`config.mk`:
```
export PLATFORM = asap7
export DESIGN_NAME = sw_job_sequencer
export DESIGN_NICKNAME = d
export VERILOG_FILES = /design/src/rtl/sw_seq_pkg.sv /design/src/rtl/sw_param_fifo.sv /design/src/rtl/sw_job_sequencer.sv
export VERILOG_INCLUDE_DIRS = /design/src /design/src/rtl
export SDC_FILE = /design/constraint.sdc
export NUM_CORES = 1
export LEC_CHECK = 0
export BUFFER_PORTS_ARGS = -buffer_cell BUFx2_ASAP7_75t_R
export CAP_MARGIN = 5
export CORE_UTILIZATION = 62
export CORNER = TC
export CTS_CLUSTER_SIZE = 25
export DETAILED_ROUTE_END_ITERATION = 7
export PLACE_DENSITY = 0.95
export SLEW_MARGIN = 30
export SYNTH_ARGS = -nofsm -noshare
export SYNTH_HDL_FRONTEND = slang
export SYNTH_SLANG_ARGS = --single-unit
```
`constraint.sdc`:
```
# times in ps, capacitances in fF
create_clock -name clk -period 370 [get_ports clk]
set_input_delay 55.5 -clock clk [delete_from_list [all_inputs] [get_ports clk]]
set_output_delay 55.5 -clock clk [all_outputs]
set_load 1 [all_outputs]
```
`src/rtl/util.v`:
```
// ============================================================================
//  util.v
//  Shared width definitions for the alignment-engine sequencer.
//  Revision: 1.0
// ============================================================================
`default_nettype none

`ifndef V_E_F_Bit
`define V_E_F_Bit 16
`endif

`default_nettype wire

```
`src/rtl/sw_seq_pkg.sv`:
```
// ============================================================================
//  sw_seq_pkg
//  FSM encoding, job-word field layout and timeout code for sw_job_sequencer.
//  Revision: 1.0
// ============================================================================
`include "util.v"
`default_nettype none

package sw_seq_pkg;

    typedef enum logic [2:0] {
        ST_IDLE      = 3'd0,
        ST_SET_T     = 3'd1,
        ST_WAIT_T    = 3'd2,
        ST_LOAD      = 3'd3,
        ST_START     = 3'd4,
        ST_WAIT_RES  = 3'd5,
        ST_WAIT_IDLE = 3'd6,
        ST_DONE      = 3'd7
    } seq_state_t;

    localparam int RES_W        = `V_E_F_Bit;
    localparam int JOB_W        = 16;
    localparam int FIELD_W      = 4;
    localparam int MATCH_LSB    = 12;
    localparam int MISMATCH_LSB = 8;
    localparam int ALPHA_LSB    = 4;
    localparam int BETA_LSB     = 0;

    // Score reported when the engine never answers
    localparam logic [RES_W-1:0] TIMEOUT_CODE = '1;

    // Extract one 4-bit scoring field from a job word
    function automatic logic [FIELD_W-1:0] job_field(input logic [JOB_W-1:0] job,
                                                     input int lsb);
        return job[lsb +: FIELD_W];
    endfunction

endpackage

`default_nettype wire

```
`src/rtl/sw_param_fifo.sv`:
```
// ============================================================================
//  sw_param_fifo
//  Synchronous job FIFO with extra-bit pointers; full pushes and empty pops
//  are dropped. i_flush empties the queue and takes priority over push/pop.
//  Revision: 1.0
// ============================================================================
`default_nettype none

module sw_param_fifo
    import sw_seq_pkg::*;
#(
    parameter int DEPTH = 4,
    parameter int WIDTH = JOB_W
) (
    input  logic             clk,
    input  logic             rst,
    input  logic             i_push,
    input  logic [WIDTH-1:0] i_data,
    input  logic             i_pop,
    input  logic             i_flush,
    output logic [WIDTH-1:0] o_data,
    output logic             o_full,
    output logic             o_empty
);

    localparam int AW = $clog2(DEPTH);

    logic [AW:0]      wr_ptr_q, wr_ptr_d;
    logic [AW:0]      rd_ptr_q, rd_ptr_d;
    logic [WIDTH-1:0] mem_q [DEPTH];
    logic             w_do_push;
    logic             w_do_pop;

    assign o_empty   = (wr_ptr_q == rd_ptr_q);
    assign o_full    = (wr_ptr_q[AW] != rd_ptr_q[AW]) &&
                       (wr_ptr_q[AW-1:0] == rd_ptr_q[AW-1:0]);
    assign w_do_push = i_push && !o_full;
    assign w_do_pop  = i_pop && !o_empty;
    assign o_data    = mem_q[rd_ptr_q[AW-1:0]];

    // Pointer update: flush resets both, otherwise advance on accepted ops
    always_comb begin
        wr_ptr_d = wr_ptr_q;
        rd_ptr_d = rd_ptr_q;
        if (i_flush) begin
            wr_ptr_d = '0;
            rd_ptr_d = '0;
        end else begin
            if (w_do_push) wr_ptr_d = wr_ptr_q + 1'b1;
            if (w_do_pop)  rd_ptr_d = rd_ptr_q + 1'b1;
        end
    end

    // Pointer registers
    always_ff @(posedge clk) begin
        if (rst) begin
            wr_ptr_q <= '0;
            rd_ptr_q <= '0;
        end else begin
            wr_ptr_q <= wr_ptr_d;
            rd_ptr_q <= rd_ptr_d;
        end
    end

    // Storage; contents need no reset since pointers gate visibility
    always_ff @(posedge clk) begin
        if (w_do_push && !i_flush) begin
            mem_q[wr_ptr_q[AW-1:0]] <= i_data;
        end
    end

endmodule

`default_nettype wire

```
`src/rtl/sw_job_sequencer.sv`:
```
// ============================================================================
//  sw_job_sequencer
//  Queues scoring-parameter jobs and runs them one at a time on an alignment
//  engine: set-target, load params, start, capture score, wait engine idle.
//  Optional watchdog: define SW_SEQ_WATCHDOG_EN to abort stuck waits after
//  WD_CYCLES cycles with an all-ones score.
//  Revision: 1.0
// ============================================================================
`default_nettype none

module sw_job_sequencer
    import sw_seq_pkg::*;
#(
    parameter int DEPTH     = 4,
    parameter int WD_CYCLES = 50000000
) (
    input  logic             clk,
    input  logic             rst,
    input  logic             i_job_valid,
    input  logic [15:0]      i_job_param,
    output logic             o_job_ready,
    input  logic             i_go,
    output logic             o_set_t,
    output logic             o_start_cal,
    output logic [3:0]       o_match,
    output logic [3:0]       o_mismatch,
    output logic [3:0]       o_minusAlpha,
    output logic [3:0]       o_minusBeta,
    input  logic             i_busy,
    input  logic             i_valid,
    input  logic [RES_W-1:0] i_result,
    output logic             o_res_valid,
    output logic [RES_W-1:0] o_res_data,
    output logic [3:0]       o_res_idx,
    output logic             o_busy,
    output logic             o_done
);

    seq_state_t       state_q, state_d;
    logic             skip_q, skip_d;
    logic [3:0]       idx_q, idx_d;
    logic [3:0]       match_q, match_d;
    logic [3:0]       mismatch_q, mismatch_d;
    logic [3:0]       alpha_q, alpha_d;
    logic [3:0]       beta_q, beta_d;
    logic             res_valid_q, res_valid_d;
    logic [RES_W-1:0] res_data_q, res_data_d;
    logic [3:0]       res_idx_q, res_idx_d;

    logic             w_fifo_pop;
    logic             w_fifo_full;
    logic             w_fifo_empty;
    logic [JOB_W-1:0] w_fifo_data;
    logic             w_wd_fire;

    sw_param_fifo #(
        .DEPTH (DEPTH),
        .WIDTH (JOB_W)
    ) u_fifo (
        .clk     (clk),
        .rst     (rst),
        .i_push  (i_job_valid),
        .i_data  (i_job_param),
        .i_pop   (w_fifo_pop),
        .i_flush (w_wd_fire),
        .o_data  (w_fifo_data),
        .o_full  (w_fifo_full),
        .o_empty (w_fifo_empty)
    );

`ifdef SW_SEQ_WATCHDOG_EN
    localparam int WD_W = $clog2(WD_CYCLES + 1);

    logic [WD_W-1:0] wd_cnt_q, wd_cnt_d;
    logic            w_in_wait;

    assign w_in_wait = (state_q == ST_WAIT_T) || (state_q == ST_WAIT_RES) ||
                       (state_q == ST_WAIT_IDLE);
    assign w_wd_fire = w_in_wait && (wd_cnt_q == WD_W'(WD_CYCLES - 1));

    // Count cycles spent in the current wait state; restart on any transition
    always_comb begin
        wd_cnt_d = '0;
        if (w_in_wait && (state_d == state_q)) begin
            wd_cnt_d = wd_cnt_q + 1'b1;
        end
    end

    // Watchdog counter register
    always_ff @(posedge clk) begin
        if (rst) wd_cnt_q <= '0;
        else     wd_cnt_q <= wd_cnt_d;
    end
`else
    logic w_unused_wd;

    assign w_wd_fire   = 1'b0;
    assign w_unused_wd = (WD_CYCLES == 0) ^ (&TIMEOUT_CODE);
`endif

    assign o_job_ready  = !w_fifo_full;
    assign o_set_t      = (state_q == ST_SET_T);
    assign o_start_cal  = (state_q == ST_START);
    assign o_done       = (state_q == ST_DONE);
    assign o_busy       = (state_q != ST_IDLE);
    assign o_match      = match_q;
    assign o_mismatch   = mismatch_q;
    assign o_minusAlpha = alpha_q;
    assign o_minusBeta  = beta_q;
    assign o_res_valid  = res_valid_q;
    assign o_res_data   = res_data_q;
    assign o_res_idx    = res_idx_q;

    // Next-state, FIFO pop, parameter load and result capture
    always_comb begin
        state_d     = state_q;
        skip_d      = 1'b0;
        idx_d       = idx_q;
        match_d     = match_q;
        mismatch_d  = mismatch_q;
        alpha_d     = alpha_q;
        beta_d      = beta_q;
        res_valid_d = 1'b0;
        res_data_d  = res_data_q;
        res_idx_d   = res_idx_q;
        w_fifo_pop  = 1'b0;

        case (state_q)
            ST_IDLE: begin
                if (i_go) state_d = ST_SET_T;
            end
            ST_SET_T: begin
                state_d = ST_WAIT_T;
                skip_d  = 1'b1;
            end
            ST_WAIT_T: begin
                // The engine needs a cycle to raise busy after set_t
                if (!skip_q && !i_busy) begin
                    state_d = w_fifo_empty ? ST_DONE : ST_LOAD;
                end
            end
            ST_LOAD: begin
                w_fifo_pop = 1'b1;
                match_d    = job_field(w_fifo_data, MATCH_LSB);
                mismatch_d = job_field(w_fifo_data, MISMATCH_LSB);
                alpha_d    = job_field(w_fifo_data, ALPHA_LSB);
                beta_d     = job_field(w_fifo_data, BETA_LSB);
                state_d    = ST_START;
            end
            ST_START: begin
                state_d = ST_WAIT_RES;
            end
            ST_WAIT_RES: begin
                if (i_valid) begin
                    res_valid_d = 1'b1;
                    res_data_d  = i_result;
                    res_idx_d   = idx_q;
                    state_d     = ST_WAIT_IDLE;
                    skip_d      = 1'b1;
                end
            end
            ST_WAIT_IDLE: begin
                // Later i_valid pulses are ignored here; only busy matters
                if (!skip_q && !i_busy) begin
                    idx_d   = idx_q + 1'b1;
                    state_d = w_fifo_empty ? ST_DONE : ST_LOAD;
                end
            end
            ST_DONE: begin
                idx_d   = '0;
                state_d = ST_IDLE;
            end
            default: begin
                state_d = ST_IDLE;
            end
        endcase

        if (w_wd_fire) begin
            res_valid_d = 1'b1;
            res_data_d  = TIMEOUT_CODE;
            res_idx_d   = idx_q;
            state_d     = ST_DONE;
        end
    end

    // State and output registers
    always_ff @(posedge clk) begin
        if (rst) begin
            state_q     <= ST_IDLE;
            skip_q      <= 1'b0;
            idx_q       <= '0;
            match_q     <= '0;
            mismatch_q  <= '0;
            alpha_q     <= '0;
            beta_q      <= '0;
            res_valid_q <= 1'b0;
            res_data_q  <= '0;
            res_idx_q   <= '0;
        end else begin
            state_q     <= state_d;
            skip_q      <= skip_d;
            idx_q       <= idx_d;
            match_q     <= match_d;
            mismatch_q  <= mismatch_d;
            alpha_q     <= alpha_d;
            beta_q      <= beta_d;
            res_valid_q <= res_valid_d;
            res_data_q  <= res_data_d;
            res_idx_q   <= res_idx_d;
        end
    end

endmodule

`default_nettype wire

```
After elaboration in Yosys (flattened, before gate mapping)
Memories as Yosys holds them, arrays and structs flattened. A register that Yosys moved wholly into a read port is not among the register bits.
Cells that the tools add are included.

cells by class
  bitwise operators = 1
  equal/unequal tests = 14
  reduce and logical (&&, ||, !) cells = 16
  muxes and demuxes = 12
  $add $sub $neg = 3

operator list
  kind                   count
  $pmux W3 S7            1
  $eq A3 B3 Y1 const B   4
  $mux W3                4
  $pmux W4 S2            1
  $add A3 B1 Y3 const B  2
  $eq A3 B2 Y1 const B   2
  $ne A2 B2 Y1 const B   3
  $add A4 B1 Y4 const B  1
  $logic_and A1 B1 Y1    4
  $logic_not A1 Y1       4
  $mux W1                4
  $mux W4                1
  $reduce_and A2 Y1      2
  $reduce_or A2 Y1       2
  $eq A3 B1 Y1 const B   1
  $eq A3 B3 Y1           1
  $logic_not A3 Y1       1
  $reduce_and A3 Y1      1
  $reduce_bool A3 Y1     1
  $eq A2 B2 Y1           1
  $ne A2 B1 Y1 const B   1
  $pmux W1 S2            1
  $reduce_bool A2 Y1     1
  $ne A1 B1 Y1           1
  $not A1 Y1             1

storage, ports and cells
  logic and storage cells = 55
  register bits = 35
  memory bits (writable) = 64
  memories kept = 1
  input port bits = 38
  output and inout port bits = 42

memory list
  memory        depth  width  read ports  clocked after memory_dff  write ports  RTL line             RTL
  u_fifo.mem_q  4      16     1           1                         1            sw_param_fifo.sv:30  logic [WIDTH-1:0] mem_q [DEPTH];

Logic depth before layout (Yosys ltp)
Gate-level depths: netlist of the first run.

  depth in word-level cells = 6
  gate-level depth with buffers = 7
  depth with buffers taken out = 4

By module
Synthesis of the first run repeated with hierarchy kept, for this count alone.

second synthesis, totals
  cell total of the unflattened synthesis = 635
  area, all modules = 80.336 sq um

modules (own cells, without submodules)
  module            sequential area each (sq um)  instances  cells each  area an instance (sq um)
  sw_param_fifo     20.995                        1          405         50.870
  sw_job_sequencer  13.122                        1          230         29.466

Least setup slack after synthesis of the first run
OpenSTA, ideal clock, no wires.

  path kind = reg-to-reg
  start = reg u_fifo.rd_ptr_q[2]
  end = mem u_fifo.mem_q[1][10] (netlist bit)
  period minus slack after synthesis = 248.1 ps
  library setup time = 17.2 ps
  path slack = 121.9 ps
  required time = 352.8 ps
  cell stages (with the launch flop) = 6
  path buffers = 1
  data arrival time = 230.8 ps
  cell sequence = DFFHQNx1 -> XNOR2x2 -> OA31x2 -> NAND2x2 -> BUFx3 -> AO21x2

on the way
  cells in the longest elaborated chain, start to end = 6

RTL lines
  what                           RTL line             RTL
  start: declaration             sw_param_fifo.sv:29  logic [AW:0] rd_ptr_q, rd_ptr_d;
  start signal: assignment       sw_param_fifo.sv:61  rd_ptr_q <= rd_ptr_d;
  $ne A1 B1 Y1                   sw_param_fifo.sv:35  assign o_full = (wr_ptr_q[AW] != rd_ptr_q[AW]) &&
  $logic_and A1 B1 Y1            sw_param_fifo.sv:35
  $logic_not A1 Y1               sw_param_fifo.sv:37  assign w_do_push = i_push && !o_full;
  $logic_and A1 B1 Y1            sw_param_fifo.sv:37
  $mux W1                        sw_param_fifo.sv:67  if (w_do_push && !i_flush) begin
  $mux W1 (implied by the code)  sw_param_fifo.sv:68  mem_q[wr_ptr_q[AW-1:0]] <= i_data;
  end: declaration               sw_param_fifo.sv:30

No other way between the ends.

Worst setup path after layout of the first run
  start = reg u_fifo.rd_ptr_q[0]
  end = out o_job_ready

on the way
  cells in the longest elaborated chain, start to end = 3

RTL lines
  what                 RTL line                 RTL
  $eq A2 B2 Y1         sw_param_fifo.sv:36      (wr_ptr_q[AW-1:0] == rd_ptr_q[AW-1:0]);
  $logic_and A1 B1 Y1  sw_param_fifo.sv:35
  $logic_not A1 Y1     sw_job_sequencer.sv:101  assign o_job_ready = !w_fifo_full;
  end: declaration     sw_job_sequencer.sv:21   output logic o_job_ready,

No other way between the ends.

==> flow_summary.yaml, run 1 <==
detailed_routing:
  detail_route.wirelength.m2_um: 522
  drtAntennaViolNets: 0
  drt-vias-per-instance: 7.06
  first_iter_violations: 143
  drc_errors: 0
  routedWlPerCell_um: 1.88
  route.m4.wl_um: 198
  wirelength_mm: 1.48
  dr.pass1.iters: 4
  vias: 5549
  route.m3.wl_um: 718
sta:
  setup_tns_ps: 0
  finalMaxSlewViolations: 0
  finalSetupViolations: 0
  period_share_pct: 91.4
  clock.fmax_ghz: 2.96
  report.final.hold_viol_count: 0
  period_minus_slack_ps: 338
  rsz0062_at_grt: "no"
  worstMarginPinSlew_ps: 148
  fin_skew_ps: 6.43
  slew_headroom_pct: 53.7
global_route:
  grt_max_degree: 44
  track_usage_pct: 10.8
  use_m2_pct: 23.7
  first_global_vias: 5209
  grtUsagem3_pct: 21.7
  use_m4_pct: 4.34
  grt.busiest_layer: "M2"
  grt_overflow: 0
  grt_pass1_wl_mm: 2.38
power:
  p_seq_share_pct: 44.8
  power.share.clock_pct: 37.3
  power_w: 0.00119
  power_switching_w: 0.000290
  pwr-share-comb_pct: 17.9
  cellPowerDensity_mw_per_mm2: 13500
  max-vdd-ir-drop_v: 0.00761
  p_int_w: 0.000904
  switching_share_pct: 24.3
  leakage_nw: 82.5
setup_path:
  max_stage_delay_ps: 59
  required_ps: 315
  critPathMaxFanout: 21
  rr_worst_depth: 5
  worst-setup-path-type: "reg -> out"
  crit_slowest_cell: "DFFHQNx1"
  arrival_ps: 283
  critPathLaunchType: "flip-flop"
  worstPathCellList: "BUFx3 > XNOR2x2 > AND3x1 > INVx1 > BUFx2"
  end_kind: "output port"
logic_synthesis:
  async_flop_share_pct: 0
  syn_area_per_cell_um2: 0.125
  synth_cell_types: 29
  synthCells: 611
  yosys-top-cells-count: "115 x DFFHQNx1, 102 x INVx1, 84 x NAND2x1"
  syn_area_um2: 76.4
  synth_warnings: 1
  ys_seq_area_share_pct: 43.9
  synth_top_area_cell: "DFFHQNx1"
  synthMostInstantiatedCell: "DFFHQNx1"
  synth_seq_cells: 115
  synthTopCellsByArea: "DFFHQNx1 44%, NAND2x1 9.6%, AND3x1 8.6%"
  ys.flop_type: "DFFHQNx1"
  syn-num-nets: 649
  yosysTopAreaCellShare_pct: 43.9
worst_hold_path:
  min_path_type: "in -> reg"
  hold_depth: 2
die:
  num_rows: 40
  fp.dieW_um: 13.1
  start_util_pct: 63.9
  die_h_um: 13.1
  core_um2: 120
  boundaryPins: 80
  die_area_um2: 172
clock_network:
  clock_sinks: 115
  cts.path.max_buffers: 2
  root_buffer: "BUFx4"
  clkSlewWorstSetupHoldPaths_ps: 14
  cts_buffers: 17
  cts_tree: "done"
  postCtsSetupRepairBufs: 0
  clk_latency_ps: 83
  cts-resized-gates: 0
  h-tree-depth: 4
layout:
  seq_area_um2: 33.5
  final_area_um2: 88.6
  nFillCells: 508
  drive_above_1_share_pct: 38.8
  multiInputGateArea_um2: 34.9
  areaGrowthSynthToFinish_pct: 16.0
  final_nets: 731
  antenna_cells: 0
place:
  io_buffers: 79
  place_congestion: 0.556
  dpl_cell_area_um2: 81.9
  hpwl_um: 949
run:
  cap_violations: 0
run_status:
  outcome: "finished clean"
worst max-delay path, delay by kind of cell, from the launching register on:
family,cells,cell delay [ps]
DFF,1,59
buffers and inverters,3,71
xor gates and xnor gates,1,40
and+or+nand+nor,1,31
logic make-up (layout without fill, tap and decap cells):
family	count (synthesis)	after routing	synth area share, %
AO/OA/AOI/OAI	140	140	20.1
AND/OR/NAND/NOR	205	205	24.1
XOR/XNOR	7	7	1.51
buffers and inverters	144	239	10.4
flip-flops	115	115	43.9
worst paths after layout:
path	endpoint	start	slack [ps]
setup / recovery	o_job_ready	u_fifo.rd_ptr_q[0]	32
hold / removal	u_fifo.mem_q[0][6]	i_job_param[6]	3
setup reg to reg	u_fifo.mem_q[3][15]	u_fifo.wr_ptr_q[0]	57
hold reg to reg	o_mismatch[2]	o_mismatch[2]	66
cells in the final DEF, fill, tap and decap left out, drive strengths merged, types with 2 or more instances in the layout:
cell type,Yosys,final
OAI21,3,3
AO31,2,2
OA211,55,55
INV,102,107
OR4,5,5
XOR2,3,3
OA21,23,23
OR5,2,2
DFFHQN,115,115
NOR2,8,8
BUF,42,132
AND3,75,75
XNOR2,4,4
NAND2,87,87
OR3,18,18
AND4,2,2
AO21,55,55
AND2,5,5
through the flow:
step                hold WS, ps  std cells  util [%]  worst slack, ps
finish                     3.31        786      74.1             31.7
global route              0.123        786      74.1             22.5
CTS                      0.0412        777      73.6             31.0
detailed placement         65.0        738      68.5             61.9
global placement           64.7        738      68.5             74.0
floorplan                  63.3        611         -              122
area by class of cell:
class / count / area share (%)
multi-input combinational: 352 / 39.4
sequential: 115 / 37.9
timing repair buffer: 105 / 8.80
clock buffer: 27 / 5.89
inverter: 102 / 5.04
tap: 80 / 2.63
clock inverter: 5 / 0.411
metal layers:
metal	up-vias	part of all wire, %
M1	2177	-
M2	2919	35
M3	409	49
M4	44	13
M5	0	2.7
M6	0	0
M7	-	0
registers in the layout, indices dropped and copies added, names as in the netlist, 3 cells and up:
register / cells
u_fifo.wr_ptr_q: 3
o_res_data: 16
u_fifo.mem_q: 64
state_q: 3
o_minusBeta: 4
o_mismatch: 4
u_fifo.rd_ptr_q: 3
o_res_idx: 4
o_minusAlpha: 4
o_match: 4
idx_q: 4
power groups by stage:
stage | logic (W) | clock network, W | registers (W)
2_1_floorplan | 0.000186 | 0 | 0.000538
3_3_place_gp | 0.000202 | 0 | 0.000544
3_5_place_dp | 0.000207 | 0 | 0.000545
4_1_cts | 0.000211 | 0.000447 | 0.000535
5_1_grt | 0.000225 | 0.000460 | 0.000538
6_report | 0.000214 | 0.000445 | 0.000535
what timing repair did:
item	in CTS	in global routing
hold buffers	7	9
endpoints found under the hold margin	9	9
endpoints found under the setup margin	0	0
Power figures use the tool's default switching activity.
==> inputs of run 2 (changes only) <==
- CORE_UTILIZATION: 62 -> 35
- PLACE_DENSITY: 0.95 -> 0.65
==> flow_summary.yaml, run 2 (synthesis gave the netlist of run 1 again) <==
run_status:
  outcome: "finished clean"
sta:
  finalSetupViolations: 0
  slew_headroom_pct: 52.1
  period_minus_slack_ps: 325
  report.final.hold_viol_count: 0
  postLayoutSetupSlackWorst_ps: 45.1
  worstMarginPinSlew_ps: 153
  period_share_pct: 87.8
  setup_tns_ps: 0
  finalMaxSlewViolations: 0
  fin_skew_ps: 4.60
  rsz0062_at_grt: "no"
  clock.fmax_ghz: 3.08
die:
  die_h_um: 16.8
  core_um2: 215
  fp.dieW_um: 16.8
  start_util_pct: 35.5
  die_area_um2: 281
  num_rows: 54
  boundaryPins: 80
global_route:
  first_global_vias: 4747
  grt_pass1_wl_mm: 2.36
  grt_overflow: 0
  grt_max_degree: 42
  track_usage_pct: 6.55
detailed_routing:
  first_iter_violations: 60
  routedWlPerCell_um: 1.84
  wirelength_mm: 1.50
  drtAntennaViolNets: 0
  vias: 5264
  drc_errors: 0
  drt-vias-per-instance: 6.44
  dr.pass1.iters: 4
layout:
  drive_above_1_share_pct: 39.1
  areaGrowthSynthToFinish_pct: 17.8
  post-route-util_pct: 41.8
  final_area_um2: 89.9
  final_common_cell: "DFFHQNx1"
  layout_common_cells: "114 x DFFHQNx1, 102 x INVx1, 97 x BUFx2"
  final_nets: 736
  antenna_cells: 0
  largest_reg_flops: 64
clock_network:
  cts_hold_buf: 12
  root_buffer: "BUFx4"
  postCtsSetupRepairBufs: 0
  h-tree-depth: 4
  cts-resized-gates: 0
  cts_buffers: 17
  clock_sinks: 115
  cts.path.max_buffers: 2
  cts_tree: "done"
  clk_latency_ps: 83
  clkSlewWorstSetupHoldPaths_ps: 14
place:
  dpl_cell_area_um2: 83.0
  place_congestion: 0.535
  place_ws_ps: 67.4
  hpwl_um: 976
  io_buffers: 79
setup_path:
  worst-setup-path-type: "reg -> out"
  crit_slowest_cell: "DFFHQNx1"
  critPathLaunchType: "flip-flop"
  required_ps: 315
  end_kind: "output port"
  worstPathCellList: "XNOR2x2 > AND3x1 > INVx1 > BUFx2"
  max_stage_delay_ps: 83
  critPathMaxFanout: 7
  arrival_ps: 269
power:
  max-vdd-ir-drop_v: 0.00376
  leakage_nw: 83.3
  cellPowerDensity_mw_per_mm2: 13300
  power_w: 0.00120
run:
  cap_violations: 0
worst_hold_path:
  min_path_type: "in -> reg"
[run 2: cell type report]
cell class | instances | area [um^2]
Clock buffer | 26 | 5.32
Sequential cell | 115 | 33.5
Tap cell | 108 | 3.15
Clock inverter | 4 | 0.321
Inverter | 102 | 4.46
Multi-Input combinational cell | 352 | 34.9
Fill cell | 1069 | 125
Timing Repair Buffer | 110 | 8.27
[run 2: report_power, final]
group	switching [W]	leakage, nW	internal [W]
sequential	0.0000370	25.9	0.000495
clock	0.000156	8.29	0.000300
combinational	0.0000937	49.2	0.000119
[run 2: routing by layer]
| metal | vias to the layer above | wire length (um) | track usage [%] |
|---|---|---|---|
| M7 | - | 0 | 0 |
| M1 | 2185 | - | - |
| M3 | 239 | 687 | 12.0 |
| M6 | 0 | 0 | 0 |
| M2 | 2795 | 663 | 15.8 |
| M5 | 0 | 41 | 2.16 |
| M4 | 45 | 108 | 2.27 |
[run 2: worst max-delay path: cells and delay by family, from the launching register on]
kind                   cells  cell delay (ps)
AND/OR/NAND/NOR            1               23
flip-flops                 1               83
buffers and inverters      2               27
XOR/XNOR                   1               53
[run 2: per-stage QoR]
| stage | hold slack, ps | std cells |
|---|---|---|
| 6_report | 6.00 | 817 |
| 5_1_grt | 0.146 | 817 |
| 4_1_cts | 0.205 | 811 |
| 3_5_place_dp | 64.8 | 769 |
| 3_3_place_gp | 64.8 | 769 |
| 2_1_floorplan | 63.3 | 611 |
[run 2: path summary, 6_finish.rpt]
path | cells past startpoint | slack, ps | end | from
max | 4 | 45 | o_job_ready | u_fifo.wr_ptr_q[0]
min | 2 | 6 | o_res_data[7] | i_result[7]
max reg2reg | 4 | 67 | u_fifo.mem_q[2][1] | u_fifo.wr_ptr_q[0]
min reg2reg | 2 | 65 | u_fifo.mem_q[2][15] | u_fifo.mem_q[2][15]
==> inputs of run 3 (changes only) <==
- CTS_BUF_LIST: default -> BUFx8_ASAP7_75t_R
==> flow_summary.yaml, run 3 (synthesis gave the netlist of run 1 again) <==
run_status:
  outcome: "finished clean"
die:
  die_h_um: 16.8
  core_um2: 215
  num_rows: 54
  die_area_um2: 281
  boundaryPins: 80
  start_util_pct: 35.5
  fp.dieW_um: 16.8
layout:
  nFillCells: 1078
  final_area_um2: 87.3
  drive_above_1_share_pct: 37.5
  final_nets: 718
  antenna_cells: 0
  seq_area_um2: 33.5
  areaGrowthSynthToFinish_pct: 14.3
  largest_reg_flops: 64
  multiInputGateArea_um2: 34.9
  final_common_cell: "DFFHQNx1"
  layout_common_cells: "114 x DFFHQNx1, 102 x INVx1, 84 x NAND2x1"
sta:
  report.final.hold_viol_count: 0
  worstMarginPinSlew_ps: 154
  period_share_pct: 82.4
  clock.fmax_ghz: 3.28
  fin_skew_ps: 4.03
  finalMaxSlewViolations: 0
  setup_tns_ps: 0
  finalSetupViolations: 0
  period_minus_slack_ps: 305
  rsz0062_at_grt: "no"
  slew_headroom_pct: 52.0
power:
  max-vdd-ir-drop_v: 0.00364
  power_w: 0.00109
  leakage_nw: 79.5
  cellPowerDensity_mw_per_mm2: 12500
setup_path:
  critPathMaxFanout: 7
  end_kind: "output port"
  arrival_ps: 249
  required_ps: 315
  critPathLaunchType: "flip-flop"
  worst-setup-path-type: "reg -> out"
clock_network:
  h-tree-depth: 4
  clock_sinks: 115
  root_buffer: "BUFx8"
  clk_latency_ps: 62
  cts_tree: "done"
  cts_buffers: 17
  clkSlewWorstSetupHoldPaths_ps: 14
  cts-resized-gates: 0
  cts_hold_buf: 0
  postCtsSetupRepairBufs: 0
  cts.path.max_buffers: 2
detailed_routing:
  route.m4.wl_um: 120
  route.m3.wl_um: 674
  dr.pass1.iters: 4
  detail_route.wirelength.m2_um: 660
  routedWlPerCell_um: 1.87
  wirelength_mm: 1.50
  routed.top_layer: "M5"
  first_iter_violations: 54
  vias: 5172
  drc_errors: 0
  drtAntennaViolNets: 0
  drt-vias-per-instance: 6.47
place:
  io_buffers: 79
  dpl_cell_area_um2: 83.0
  place_congestion: 0.535
  hpwl_um: 976
global_route:
  track_usage_pct: 6.52
  grt_max_degree: 42
  grt_pass1_wl_mm: 2.35
  grt_overflow: 0
  first_global_vias: 4703
worst_hold_path:
  min_path_type: "in -> reg"
run:
  cap_violations: 0
==> run 3: cell count changes in the layout (fill, tap and decap cells not counted), sizes merged <==
cell  previous run  this run
INV            106       111
BUF            136       113
==> run 3: final timing paths <==
check,end,from,slack [ps],cells after the start
worst max-delay path,o_job_ready,u_fifo.wr_ptr_q[0],65,4
worst min-delay path,state_q[1],rst,20,2
worst max register to register,u_fifo.mem_q[1][2],u_fifo.wr_ptr_q[0],68,4
worst min register to register,o_match[0],o_match[0],65,2
==> run 3: critical path, stage by stage, from the launching register on <==
cell	delay (ps)
DFFHQNx1	83
XNOR2x2	54
AND3x1	23
INVx1	9
BUFx2	18
==> run 3: layout make-up <==
type                            count  share of cell area, %
Clock buffer                       21                   4.21
Clock inverter                      9                  0.768
Inverter                          102                   5.11
Multi-Input combinational cell    352                   39.9
Sequential cell                   115                   38.4
Tap cell                          108                   3.61
Timing Repair Buffer               92                   7.96
==> run 3: report_power, final <==
| group | leakage [nW] | switching (W) | internal [W] | total, W |
|---|---|---|---|---|
| sequential | 25.9 | 0.0000369 | 0.000494 | 0.000531 |
| clock | 5.73 | 0.000147 | 0.000200 | 0.000347 |
| combinational | 47.9 | 0.0000931 | 0.000117 | 0.000210 |
| total | 79.5 | 0.000277 | 0.000811 | 0.00109 |
==> run 3: per-layer routing <==
| metal | global-route usage (%) | up-vias |
|---|---|---|
| M7 | 0 | - |
| M6 | 0 | 0 |
| M5 | 1.93 | 0 |
| M4 | 2.53 | 45 |
| M3 | 11.7 | 234 |
| M2 | 15.9 | 2744 |
| M1 | - | 2149 |
==> run 3: stage by stage <==
stage                     hold WS (ps)  util (%)  setup slack, ps  cells
after global routing              16.5      40.6             54.9    799
after floorplan                   63.3         -              122    611
after detailed placement          64.8      38.6             67.4    769
after global placement            64.8      38.6             72.2    769
final                             19.7      40.6             65.1    799
after CTS                         17.6      40.6             63.6    799
